<file path="config.mk">
export PLATFORM = ihp-sg13g2
export DESIGN_NAME = inst_fetch_ctrl
export DESIGN_NICKNAME = d
export VERILOG_FILES = /design/src/rtl/cpu_fetch_pkg.sv /design/src/rtl/inst_fetch_ctrl.sv
export SDC_FILE = /design/constraint.sdc
export NUM_CORES = 1
export LEC_CHECK = 0
export BUFFER_PORTS_ARGS = -buffer_cell sg13g2_buf_2
export CORE_ASPECT_RATIO = 0.9
export CORE_MARGIN = 18
export CORE_UTILIZATION = 49
export CTS_CLUSTER_SIZE = 6
export DETAILED_ROUTE_END_ITERATION = 8
export GPL_ROUTABILITY_DRIVEN = 0
export PLACE_DENSITY = 0.94
export SLEW_MARGIN = 20
export SYNTH_ARGS = -nofsm -noshare
export SYNTH_HDL_FRONTEND = slang
export SYNTH_SLANG_ARGS = --single-unit
</file>
<file path="constraint.sdc">
create_clock -name clk -period 1.3 [get_ports clk]
set_clock_uncertainty 0.1 [all_clocks]
set_input_delay 0 -clock clk [delete_from_list [all_inputs] [get_ports clk]]
set_output_delay 0 -clock clk [all_outputs]
set_load 0.02 [all_outputs]
</file>
<file path="src/rtl/cpu_fetch_pkg.sv">
// Shared types and constants for the instruction fetch path.
package cpu_fetch_pkg;

    typedef enum logic [1:0] {
        IDLE  = 2'd0,
        READ  = 2'd1,
        DRAIN = 2'd2,
        VALID = 2'd3
    } fetch_state_e;

    localparam int BYTES_PER_WORD = 4;
    localparam int FETCH_LATENCY  = 6;
    localparam int INST_W         = 32;

    // Counter value of the final byte read within a word.
    function automatic logic [1:0] last_byte_idx();
        return 2'(BYTES_PER_WORD - 1);
    endfunction

endpackage

</file>
<file path="src/rtl/inst_fetch_ctrl.sv">
// Fetch sequencer: four byte reads from a synchronous byte ROM, assembled
// big-endian into one instruction word and handed over with valid/ready.
module inst_fetch_ctrl
    import cpu_fetch_pkg::*;
#(
    parameter int ADDR_W = 16
) (
    input  logic              clk,
    input  logic              rst,
    input  logic              fetch_req,
    input  logic [31:0]       fetch_pc,
    output logic              fetch_ready,
    input  logic              flush,
    output logic              inst_valid,
    output logic [INST_W-1:0] instruction,
    input  logic              inst_ready,
    output logic              mem_rd_en,
    output logic [ADDR_W-1:0] mem_addr,
    input  logic [7:0]        mem_rd_data,
    output logic              busy
);

    fetch_state_e      state;
    logic [1:0]        cnt;
    logic [ADDR_W-1:0] base;
    logic [INST_W-1:0] word;
    logic              rd_en_q;
    logic              accept;

    // Only the aligned in-range PC bits select a word; the rest alias.
    logic unused_pc_bits;
    assign unused_pc_bits = ^{fetch_pc[31:ADDR_W], fetch_pc[1:0]};

    assign fetch_ready = !flush && (state == IDLE || (state == VALID && inst_ready));
    assign accept      = fetch_req && fetch_ready;

    assign mem_rd_en   = (state == READ);
    assign mem_addr    = (state == READ) ? base + ADDR_W'(cnt) : base;
    assign inst_valid  = (state == VALID);
    assign instruction = word;
    assign busy        = (state != IDLE);

    always_ff @(posedge clk or posedge rst) begin
        if (rst) begin
            state   <= IDLE;
            cnt     <= 2'd0;
            base    <= '0;
            word    <= '0;
            rd_en_q <= 1'b0;
        end else if (flush) begin
            // Clearing rd_en_q drops the byte still in flight from the ROM.
            state   <= IDLE;
            cnt     <= 2'd0;
            rd_en_q <= 1'b0;
        end else begin
            rd_en_q <= mem_rd_en;
            if (rd_en_q)
                word <= {word[INST_W-9:0], mem_rd_data};

            if (accept) begin
                base  <= {fetch_pc[ADDR_W-1:2], 2'b00};
                cnt   <= 2'd0;
                word  <= '0;
                state <= READ;
            end else begin
                case (state)
                    READ: begin
                        cnt <= cnt + 2'd1;
                        if (cnt == last_byte_idx())
                            state <= DRAIN;
                    end
                    DRAIN:   state <= VALID;
                    VALID:   if (inst_ready) state <= IDLE;
                    default: ;
                endcase
            end
        end
    end

endmodule

</file>
==> flow_summary.json, run 1 <==
{
  "wl_mm": 8.059,
  "grt_max_degree": 9,
  "wl_metal4_um": 32,
  "layout.nets": 378,
  "drv_fanout": 0,
  "fmax_ghz": 0.8602,
  "finalMaxSlewViolations": 0,
  "final_layout_size_suffix_gt1_share_pct": 28.57,
  "critical_path.max_fanout": 7,
  "syn_avg_cell_area_um2": 19.53,
  "core_um2": 7824,
  "viasPerCell": 5.235,
  "synth.largest_area_cell": "dfrbpq_1",
  "wl_metal2_mm": 4.411,
  "post-synth-top-count-cell": "nand2_1",
  "cts_resized": 0,
  "p_per_area_nw_per_um2": 634.4,
  "power_mw": 3.367,
  "drc_errors": 0,
  "die_y_um": 120.9,
  "clock_path_buffers": 2,
  "hold_slack_ns": 0.1974,
  "final.period_utilization_pct": 89.43,
  "critPathArrivalTime_ns": 1.18,
  "globalRouteTotalUtil_pct": 7.351,
  "grt-ovfl-total": 0,
  "setup_violations": 0,
  "post-route-min-period_ns": 1.163,
  "yosys-top-cells-count": "nand2_1, dfrbpq_1, a21oi_1",
  "path_cells": "or2_1 -> a21oi_2 -> buf_1 -> mux2_1",
  "cts.htree.levels": 3,
  "yosys_warnings": 1,
  "antenna_found_initial": 0,
  "n_fill_cell": 362,
  "cpPeakStageDelay_ns": 0.23,
  "p_leak_nw": 196.6,
  "syn_nets": 246,
  "final.setup.tns_ns": 0,
  "floorplan.rows": 22,
  "ios": 97,
  "hold_viol": 0,
  "clkLatencyLatePin_ns": 0.24,
  "multiInputGateArea_um2": 1237,
  "hold_class": "reg2reg",
  "drtIter0Drc": 73,
  "wl_metal3_mm": 3.615,
  "io_buffers": 78,
  "clk_pin_slew_worst_paths_ns": 0.05,
  "die_w_um": 130.4,
  "relSlewSlack_pct": 91.52,
  "place_area_um2": 4708,
  "drtPass1Iterations": 6,
  "n_antenna_cell": 0,
  "status": "finished clean",
  "rsz0062_at_grt": "no",
  "cts.sinks": 51,
  "worstPathRequired_ns": 1.32,
  "ys_seq_area_share_pct": 63.63,
  "slowest_stage": "dfrbpq_1",
  "ys.flop_type": "dfrbpq_1",
  "dp_hpwl_mm": 6.100,
  "synth_area_leaders": "dfrbpq_1, nand2_1, a21oi_1, mux2_1, buf_2",
  "tritoncts": "built",
  "layout.area.seq_um2": 2498,
  "route.vias.total": 1759,
  "synth_seq_cells": 51,
  "tap_cells": 0,
  "cts_root_buf": "buf_4",
  "netlist_instances": 201,
  "cts_buffers": 9,
  "wl_per_cell_um": 23.99,
  "ir_drop_mv": 5.896,
  "maxCapViolations": 0,
  "cp-start-kind": "register",
  "grt_pass1_vias": 1859,
  "netlist_area_um2": 3926,
  "start_util_pct": 50.19,
  "post-route-cell-area_um2": 5307,
  "critPathKind": "reg2reg",
  "postRouteAntennaNets": 0,
  "critPathCaptureType": "register",
  "netlist.area_leader.share_pct": 63.63,
  "grt_pass1_wl_mm": 12.44,
  "worst-slew-pin-transition_ns": 0.2126,
  "synth_cell_types": 22,
  "area_growth_pct": 35.17,
  "dieArea_um2": 15760
}
## metal layers
metal	track usage (%)	part of all wire [%]	vias to the layer above
Metal1	-	-	969
Metal4	0	0.40	0
Metal5	0	0	-
Metal2	18.94	55	780
Metal3	11.59	45	10
## path summary, 6_finish.rpt
kind                                  from         endpoint  slack, ns  cells after the start
setup reg to reg                  state[0]         base[14]       0.14                      4
hold / removal             instruction[24]  instruction[24]       0.20                      2
min in group asynchronous              rst   instruction[1]       0.40                      3
hold reg to reg            instruction[24]  instruction[24]       0.20                      2
setup / recovery                  state[0]         base[14]       0.14                      4
max in group asynchronous              rst  instruction[19]       0.34                      5
## timing repair
item / 4_1_cts / 5_1_grt
endpoints found under the hold margin: 30 / 3
setup buffers: 0 / 0
setup endpoints to repair: 0 / 0
hold buffers: 26 / 1
## area by class of cell
class | count | share of cell area, %
clock inverters | 5 | 0.5128
inverters | 5 | 0.5128
multi-input cells | 132 | 23.32
flip-flops and latches | 51 | 47.08
clock buffers | 9 | 2.462
repair buffers | 134 | 26.12
## placed cells by master, fill, tap and decap left out, drive strengths merged
master	Yosys	final
nor3	2	2
nor2b	3	3
mux2	14	14
inv	5	10
xnor2	1	1
o21ai	2	2
nand3b	1	1
nand2b	2	2
dfrbpq	51	51
or2	1	1
a21oi	36	36
nand2	64	64
xor2	1	1
and2	2	2
a221oi	1	1
dlygate4sd3	0	27
buf	13	116
nand3	2	2
## power breakdown
| group | internal [mW] | switching [mW] | total, mW |
|---|---|---|---|
| registers | 2.29 | 0.0516 | 2.34 |
| clock network | 0.266 | 0.334 | 0.601 |
| logic | 0.215 | 0.214 | 0.429 |
## metrics by stage
step	setup slack, ns	util (%)	cells
2_1_floorplan	0.09978	-	201
3_3_place_gp	0.1889	60.18	295
3_5_place_dp	0.1350	60.18	295
4_1_cts	0.1209	67.63	335
5_1_grt	0.03064	67.83	336
6_report	0.1374	67.83	336
## state kept, by name, indices dropped and copies added, names as in the netlist
name,flops
base,14
cnt,2
instruction,32
rd_en_q,1
state,2
## cell families after synthesis
group / after synthesis / synth area share (%)
simple gates: 77 / 15.02
compound gates: 39 / 9.288
buf+inv: 18 / 4.852
xor+xnor: 2 / 0.7394
flops: 51 / 63.63
mux: 14 / 6.470
## critical path, delay by kind of cell, from the launching register on
| family | cells | cell delay (ns) |
|---|---|---|
| AO/OA/AOI/OAI | 1 | 0.17 |
| buffers and inverters | 1 | 0.19 |
| flip-flops | 1 | 0.23 |
| multiplexers | 1 | 0.19 |
| AND/OR/NAND/NOR | 1 | 0.16 |
Power figures use the tool's default switching activity.
==> inputs of run 2 (changes only) <==
--- a/config.mk
+++ b/config.mk
@@ -12,6 +12,7 @@
 export CTS_CLUSTER_SIZE = 6
 export DETAILED_ROUTE_END_ITERATION = 8
 export GPL_ROUTABILITY_DRIVEN = 0
+export GPL_TIMING_DRIVEN = 0
 export PLACE_DENSITY = 0.94
 export SLEW_MARGIN = 20
 export SYNTH_ARGS = -nofsm -noshare
==> run 2 against run 1 <==
  * Maximum frequency down 6.7%
  * Register-to-register slack worse by 0.08 ns
  * Wire length up 7.9%
  * Sequential share of layout area down 0.97 points
  * Core utilization up 1.5 points
  * Via count up 3.6%
  * Flip-flop and latch count unchanged
  * Combinational power up 5.6%
  * Final area up 2.3%
  * Clock power down 2%
  * Total power up 0.38%
  * Die area unchanged
==> flow_summary.json, run 2 (synthesized netlist as in run 1, its figures left out) <==
{
  "postRouteAntennaNets": 0,
  "wl_metal4_um": 110,
  "wl_metal3_mm": 3.773,
  "post-place-ws_ns": -0.3919,
  "die_w_um": 130.4,
  "cts.sinks": 51,
  "maxCapViolations": 0,
  "tap_cells": 0,
  "final_common_cell": "buf_2",
  "status": "finished clean",
  "power_frac_seq_pct": 69.2,
  "p_sw_mw": 0.5978,
  "area_growth_pct": 38.22,
  "cp_top_family": "buffers and inverters",
  "core_um2": 7824,
  "tritoncts": "built",
  "grt-ovfl-total": 0,
  "drtPass1Iterations": 4,
  "finalMaxSlewViolations": 0,
  "netSwitchingFraction_pct": 17.69,
  "critPathArrivalTime_ns": 1.25,
  "critPathKind": "reg2reg",
  "floorplan.rows": 22,
  "largest_reg_flops": 32,
  "cp-startpoint": "state[0]",
  "post-route-cell-area_um2": 5427,
  "grt_max_degree": 9,
  "clk_pin_slew_worst_paths_ns": 0.05,
  "cts.htree.levels": 3,
  "hold_class": "in2async",
  "critical_path.max_fanout": 5,
  "finalWorstSetupSlack_ns": 0.05436,
  "ir_drop_mv": 4.941,
  "final_core_util_pct": 69.36,
  "ff2ff_path_depth": 4,
  "p_leak_nw": 191.1,
  "start_util_pct": 50.19,
  "metal2_usage_pct": 20.33,
  "n_antenna_cell": 0,
  "final_layout_size_suffix_gt1_share_pct": 29.82,
  "viasPerCell": 5.327,
  "dieArea_um2": 15760,
  "grtUsagemetal4_pct": 0,
  "globalRouteTotalUtil_pct": 7.814,
  "layout.nets": 384,
  "grt_pass1_vias": 1968,
  "antenna_found_initial": 0,
  "cts_root_buf": "buf_4",
  "critPathCaptureType": "register",
  "pwr-share-comb_pct": 13.4,
  "ios": 97,
  "slowest_stage": "dlygate4sd3_1",
  "layout_common_cells": "buf_2, nand2_1, dfrbpq_1, a21oi_1, dlygate4sd3_1",
  "crit_cells": 4,
  "intPower_mw": 2.782,
  "metal3_usage_pct": 12.19,
  "gr-max-usage-layer": "Metal2",
  "clkLatencyLatePin_ns": 0.22,
  "post-route-min-period_ns": 1.246,
  "io_buffers": 77,
  "clockPowerShare_pct": 17.4,
  "cp-start-kind": "register",
  "dp_hpwl_mm": 6.513,
  "worst-slew-pin-transition_ns": 0.2465,
  "drtIter0Drc": 91,
  "clock_path_buffers": 2,
  "cp_num_buf_inv": 2,
  "ff2ff_setup_slack_ns": 0.05,
  "drv_fanout": 0,
  "cts_buffers": 9,
  "die_y_um": 120.9,
  "path_cells": "buf_1 -> nand3_1 -> a221oi_1 -> dlygate4sd3_1",
  "timing.rr.start": "state[0]",
  "wl_per_cell_um": 25.44,
  "p_per_area_nw_per_um2": 622.8,
  "route.vias.total": 1822,
  "hold_slack_ns": 0.04351,
  "drc_errors": 0,
  "setup_violations": 0,
  "relSlewSlack_pct": 90.17,
  "final.period_utilization_pct": 95.82,
  "wl_metal2_mm": 4.815,
  "rsz0062_at_grt": "no",
  "cp-endpoint": "state[1]",
  "wl_mm": 8.699,
  "fmax_ghz": 0.8028,
  "worstPathRequired_ns": 1.31,
  "place_area_um2": 4770,
  "rr_endpoint": "state[1]",
  "cpPeakStageDelay_ns": 0.43,
  "hold_viol": 0,
  "grt_pass1_wl_mm": 13.40
}
-- run 2: changes by cell type in the layout (fill, tap and decap cells not counted), sizes merged --
cell  previous run  this run
buf            116       122
-- run 2: worst reg2reg max path, delay by kind of cell, from the launching register on --
| kind | cells | stage delay (ns) |
|---|---|---|
| AO/OA/AOI/OAI | 1 | 0.18 |
| buffers and inverters | 2 | 0.53 |
| flip-flops | 1 | 0.21 |
| AND/OR/NAND/NOR | 1 | 0.11 |
-- run 2: metal layers --
metal / share of wire (%) / vias to the layer above
Metal2: 55 / 815
Metal4: 1.3 / 0
Metal1: - / 979
Metal3: 43 / 28
Metal5: 0 / -
-- run 2: per-stage QoR --
step | total power, mW | std cells | TNS, ns
2_1_floorplan | 2.576 | 201 | 0
3_3_place_gp | 2.740 | 278 | -12.74
3_5_place_dp | 2.763 | 298 | -8.458
4_1_cts | 3.385 | 341 | 0
5_1_grt | 3.492 | 342 | 0
6_report | 3.380 | 342 | 0
-- run 2: power groups by stage --
stage / Sequential (mW) / Combinational [mW] / Clock (mW)
after floorplan: 2.43 / 0.143 / 0
after global placement: 2.37 / 0.375 / 0
after detailed placement: 2.37 / 0.396 / 0
after CTS: 2.34 / 0.448 / 0.597
after global routing: 2.35 / 0.488 / 0.656
final: 2.34 / 0.453 / 0.587
-- run 2: worst min-delay path by stage --
stage / from / to / slack [ns]
floorplan: inst_ready / state[1] / -0.02
global placement: inst_ready / state[1] / 0.06
detailed placement: flush / rd_en_q / 0.02
CTS: flush / state[0] / 0.02
global route: rst / instruction[27] / 0.05
finish: rst / instruction[27] / 0.04
-- run 2: layout make-up --
cell class / count / area [µm²]
Multi-Input combinational cell: 132 / 1237
Buffer: 13 / 163.3
Clock inverter: 5 / 27.22
Inverter: 5 / 27.22
Timing Repair Buffer: 127 / 1339
Clock buffer: 9 / 130.6
Fill cell: 357 / 2397
Sequential cell: 51 / 2502
-- run 2: what timing repair did --
item                                    in CTS  in global routing
endpoints found under the setup margin      44                 30
hold buffers                                27                  0
resized for setup                            6                  2
pin swaps                                    2                  2
setup buffers                                2                  1
endpoints found under the hold margin       27                  0
==> inputs of run 3 (changes only) <==
--- a/config.mk
+++ b/config.mk
@@ -8,12 +8,12 @@
 export BUFFER_PORTS_ARGS = -buffer_cell sg13g2_buf_2
 export CORE_ASPECT_RATIO = 0.9
 export CORE_MARGIN = 18
-export CORE_UTILIZATION = 49
+export CORE_UTILIZATION = 44
 export CTS_CLUSTER_SIZE = 6
 export DETAILED_ROUTE_END_ITERATION = 8
 export GPL_ROUTABILITY_DRIVEN = 0
 export GPL_TIMING_DRIVEN = 0
-export PLACE_DENSITY = 0.94
+export PLACE_DENSITY = 0.89
 export SLEW_MARGIN = 20
 export SYNTH_ARGS = -nofsm -noshare
 export SYNTH_HDL_FRONTEND = slang
==> constraint.sdc (replaced) <==
create_clock -name clk -period 1.1 [get_ports clk]
set_clock_uncertainty 0.1 [all_clocks]
set_input_delay 0 -clock clk [delete_from_list [all_inputs] [get_ports clk]]
set_output_delay 0 -clock clk [all_outputs]
set_load 0.02 [all_outputs]
==> run 3 against run 2 <==
  * The run now ends with negative setup slack unresolved
  * Worst hold slack worse by 0.018 ns
  * Final cell count up 2.6%
  * First-iteration DRC count down 5.5%
  * Total power up 19%
  * Setup slack worse by 0.091 ns
  * Die area up 8.0%
  * Via count up 2.0%
  * Largest cell class unchanged
==> flow_summary.json, run 3 (synthesized netlist as in run 1, its figures left out) <==
{
  "status": "complete, but fails checks",
  "violations": "negative setup slack",
  "grt-ovfl-total": 0,
  "post-route-min-period_ns": 1.136,
  "ff2ff_setup_slack_ns": -0.04,
  "layout.nets": 393,
  "final.period_utilization_pct": 103.3,
  "path_cells": "nand3_1 -> buf_2 -> a21oi_2 -> buf_8 -> buf_16 -> buf_16 -> buf_16 -> mux2_1",
  "tap_cells": 0,
  "core_um2": 8597,
  "maxCapViolations": 0,
  "final_common_cell": "buf_2",
  "n_fill_cell": 438,
  "hold_class": "in2reg",
  "critPathKind": "reg2reg",
  "worst-slew-pin-transition_ns": 0.2396,
  "final_layout_size_suffix_gt1_share_pct": 32.48,
  "drv_fanout": 0,
  "rsz0062_at_grt": "yes",
  "wl_mm": 8.643,
  "path_common_cell": "buf_16",
  "holdPathEnd": "state[0]",
  "setup_violations": 7,
  "dp_hpwl_mm": 6.415,
  "clk_pin_slew_worst_paths_ns": 0.05,
  "viasPerCell": 5.293,
  "dieArea_um2": 17030,
  "drc_errors": 0,
  "multiInputGateArea_um2": 1246,
  "clock_path_buffers": 2,
  "antenna_found_initial": 0,
  "grt_max_degree": 9,
  "cts.sinks": 51,
  "cpPeakStageDelay_ns": 0.20,
  "critical_path.max_fanout": 7,
  "ios": 97,
  "min_from": "flush",
  "place_area_um2": 4779,
  "grt_pass1_wl_mm": 13.00,
  "die_w_um": 135.6,
  "power_mw": 4.038,
  "holdPathStages": 5,
  "hold_viol": 0,
  "layout.area.seq_um2": 2502,
  "slowest_stage": "dfrbpq_2",
  "final_cells": 351,
  "wl_metal2_mm": 4.813,
  "tritoncts": "built",
  "timing.rr.start": "state[1]",
  "wl_metal4_um": 144,
  "drtIter0Drc": 86,
  "post-route-cell-area_um2": 5597,
  "finalMaxSlewViolations": 0,
  "fmax_ghz": 0.8801,
  "start_util_pct": 45.67,
  "cp_top_family": "buffers and inverters",
  "route.vias.total": 1858,
  "area_growth_pct": 42.56,
  "ir_drop_mv": 6.609,
  "finalWorstSetupSlack_ns": -0.03627,
  "cts_root_buf": "buf_4",
  "io_buffers": 77,
  "cts_buffers": 9,
  "rr_endpoint": "base[7]",
  "p_leak_nw": 227.1,
  "p_per_area_nw_per_um2": 721.4,
  "dp_cells": 299,
  "cp-start-kind": "register",
  "critPathArrivalTime_ns": 1.15,
  "relSlewSlack_pct": 90.44,
  "final.setup.tns_ns": -0.1828,
  "drtPass1Iterations": 4,
  "postRouteAntennaNets": 0,
  "cp_num_buf_inv": 5,
  "floorplan.rows": 23,
  "die_y_um": 125.6,
  "largest_reg_flops": 32,
  "layout_common_cells": "buf_2, nand2_1, dfrbpq_1, a21oi_1, dlygate4sd3_1",
  "critPathCaptureType": "register",
  "worstPathRequired_ns": 1.11,
  "ff2ff_path_depth": 8,
  "wl_per_cell_um": 24.62,
  "globalRouteTotalUtil_pct": 6.931,
  "n_antenna_cell": 0,
  "grt_pass1_vias": 1973,
  "clkLatencyLatePin_ns": 0.23,
  "final_core_util_pct": 65.11,
  "wl_metal3_mm": 3.685,
  "cts.htree.levels": 3
}
run 3: changes by cell type in the layout (fill, tap and decap cells not counted), sizes merged:
cell,change
buf,+10
dlygate4sd3,-1
run 3: report_power, final:
group,switching (mW),internal (mW)
logic,0.266,0.291
clock network,0.403,0.316
registers,0.0616,2.70
total,0.730,3.31
run 3: tightest hold or removal path, cell delays in order:
cell and delay [ns]:
buf_2 0.06, buf_1 0.13, inv_1 0.06, o21ai_1 0.04, a21oi_1 0.03
run 3: how the worst max path moves through the flow:
stage / slack, ns / depth (start not counted) / from / endpoint
after floorplan: 0.07 / 5 / state[0] / base[2]
after global placement: -0.008 / 5 / state[0] / base[3]
after detailed placement: -0.57 / 7 / state[0] / base[5]
after CTS: -0.02 / 7 / state[0] / fetch_ready
after global routing: -0.08 / 8 / state[1] / base[4]
final: -0.04 / 8 / state[1] / base[7]
run 3: metrics by stage:
stage	hold WS [ns]	setup slack, ns
floorplan	-0.01703	0.07029
global placement	0.05512	-0.007735
detailed placement	0.05860	-0.5728
CTS	0.02227	-0.02437
global route	0.02473	-0.08149
finish	0.02583	-0.03627
run 3: cell type report:
cell class | count | area share, %
Multi-Input combinational cell | 132 | 22.27
Inverter | 5 | 0.5186
Sequential cell | 51 | 44.70
Buffer | 13 | 2.917
Clock inverter | 5 | 0.4862
Clock buffer | 9 | 2.334
Timing Repair Buffer | 136 | 26.77
run 3: metal layers:
metal | GRT usage, % | share of wire, % | vias up
Metal5 | 0 | 0 | -
Metal4 | 0 | 1.7 | 0
Metal3 | 10.84 | 43 | 25
Metal2 | 17.58 | 56 | 837
Metal1 | - | - | 996
run 3: timing repair:
item / in CTS / in global routing
resized for setup: 16 / 11
pin swaps: 3 / 2
cloned: 0 / 0
endpoints found under the setup margin: 44 / 37
hold endpoints to repair: 27 / 0
setup buffers: 13 / 1
hold buffers: 26 / 0
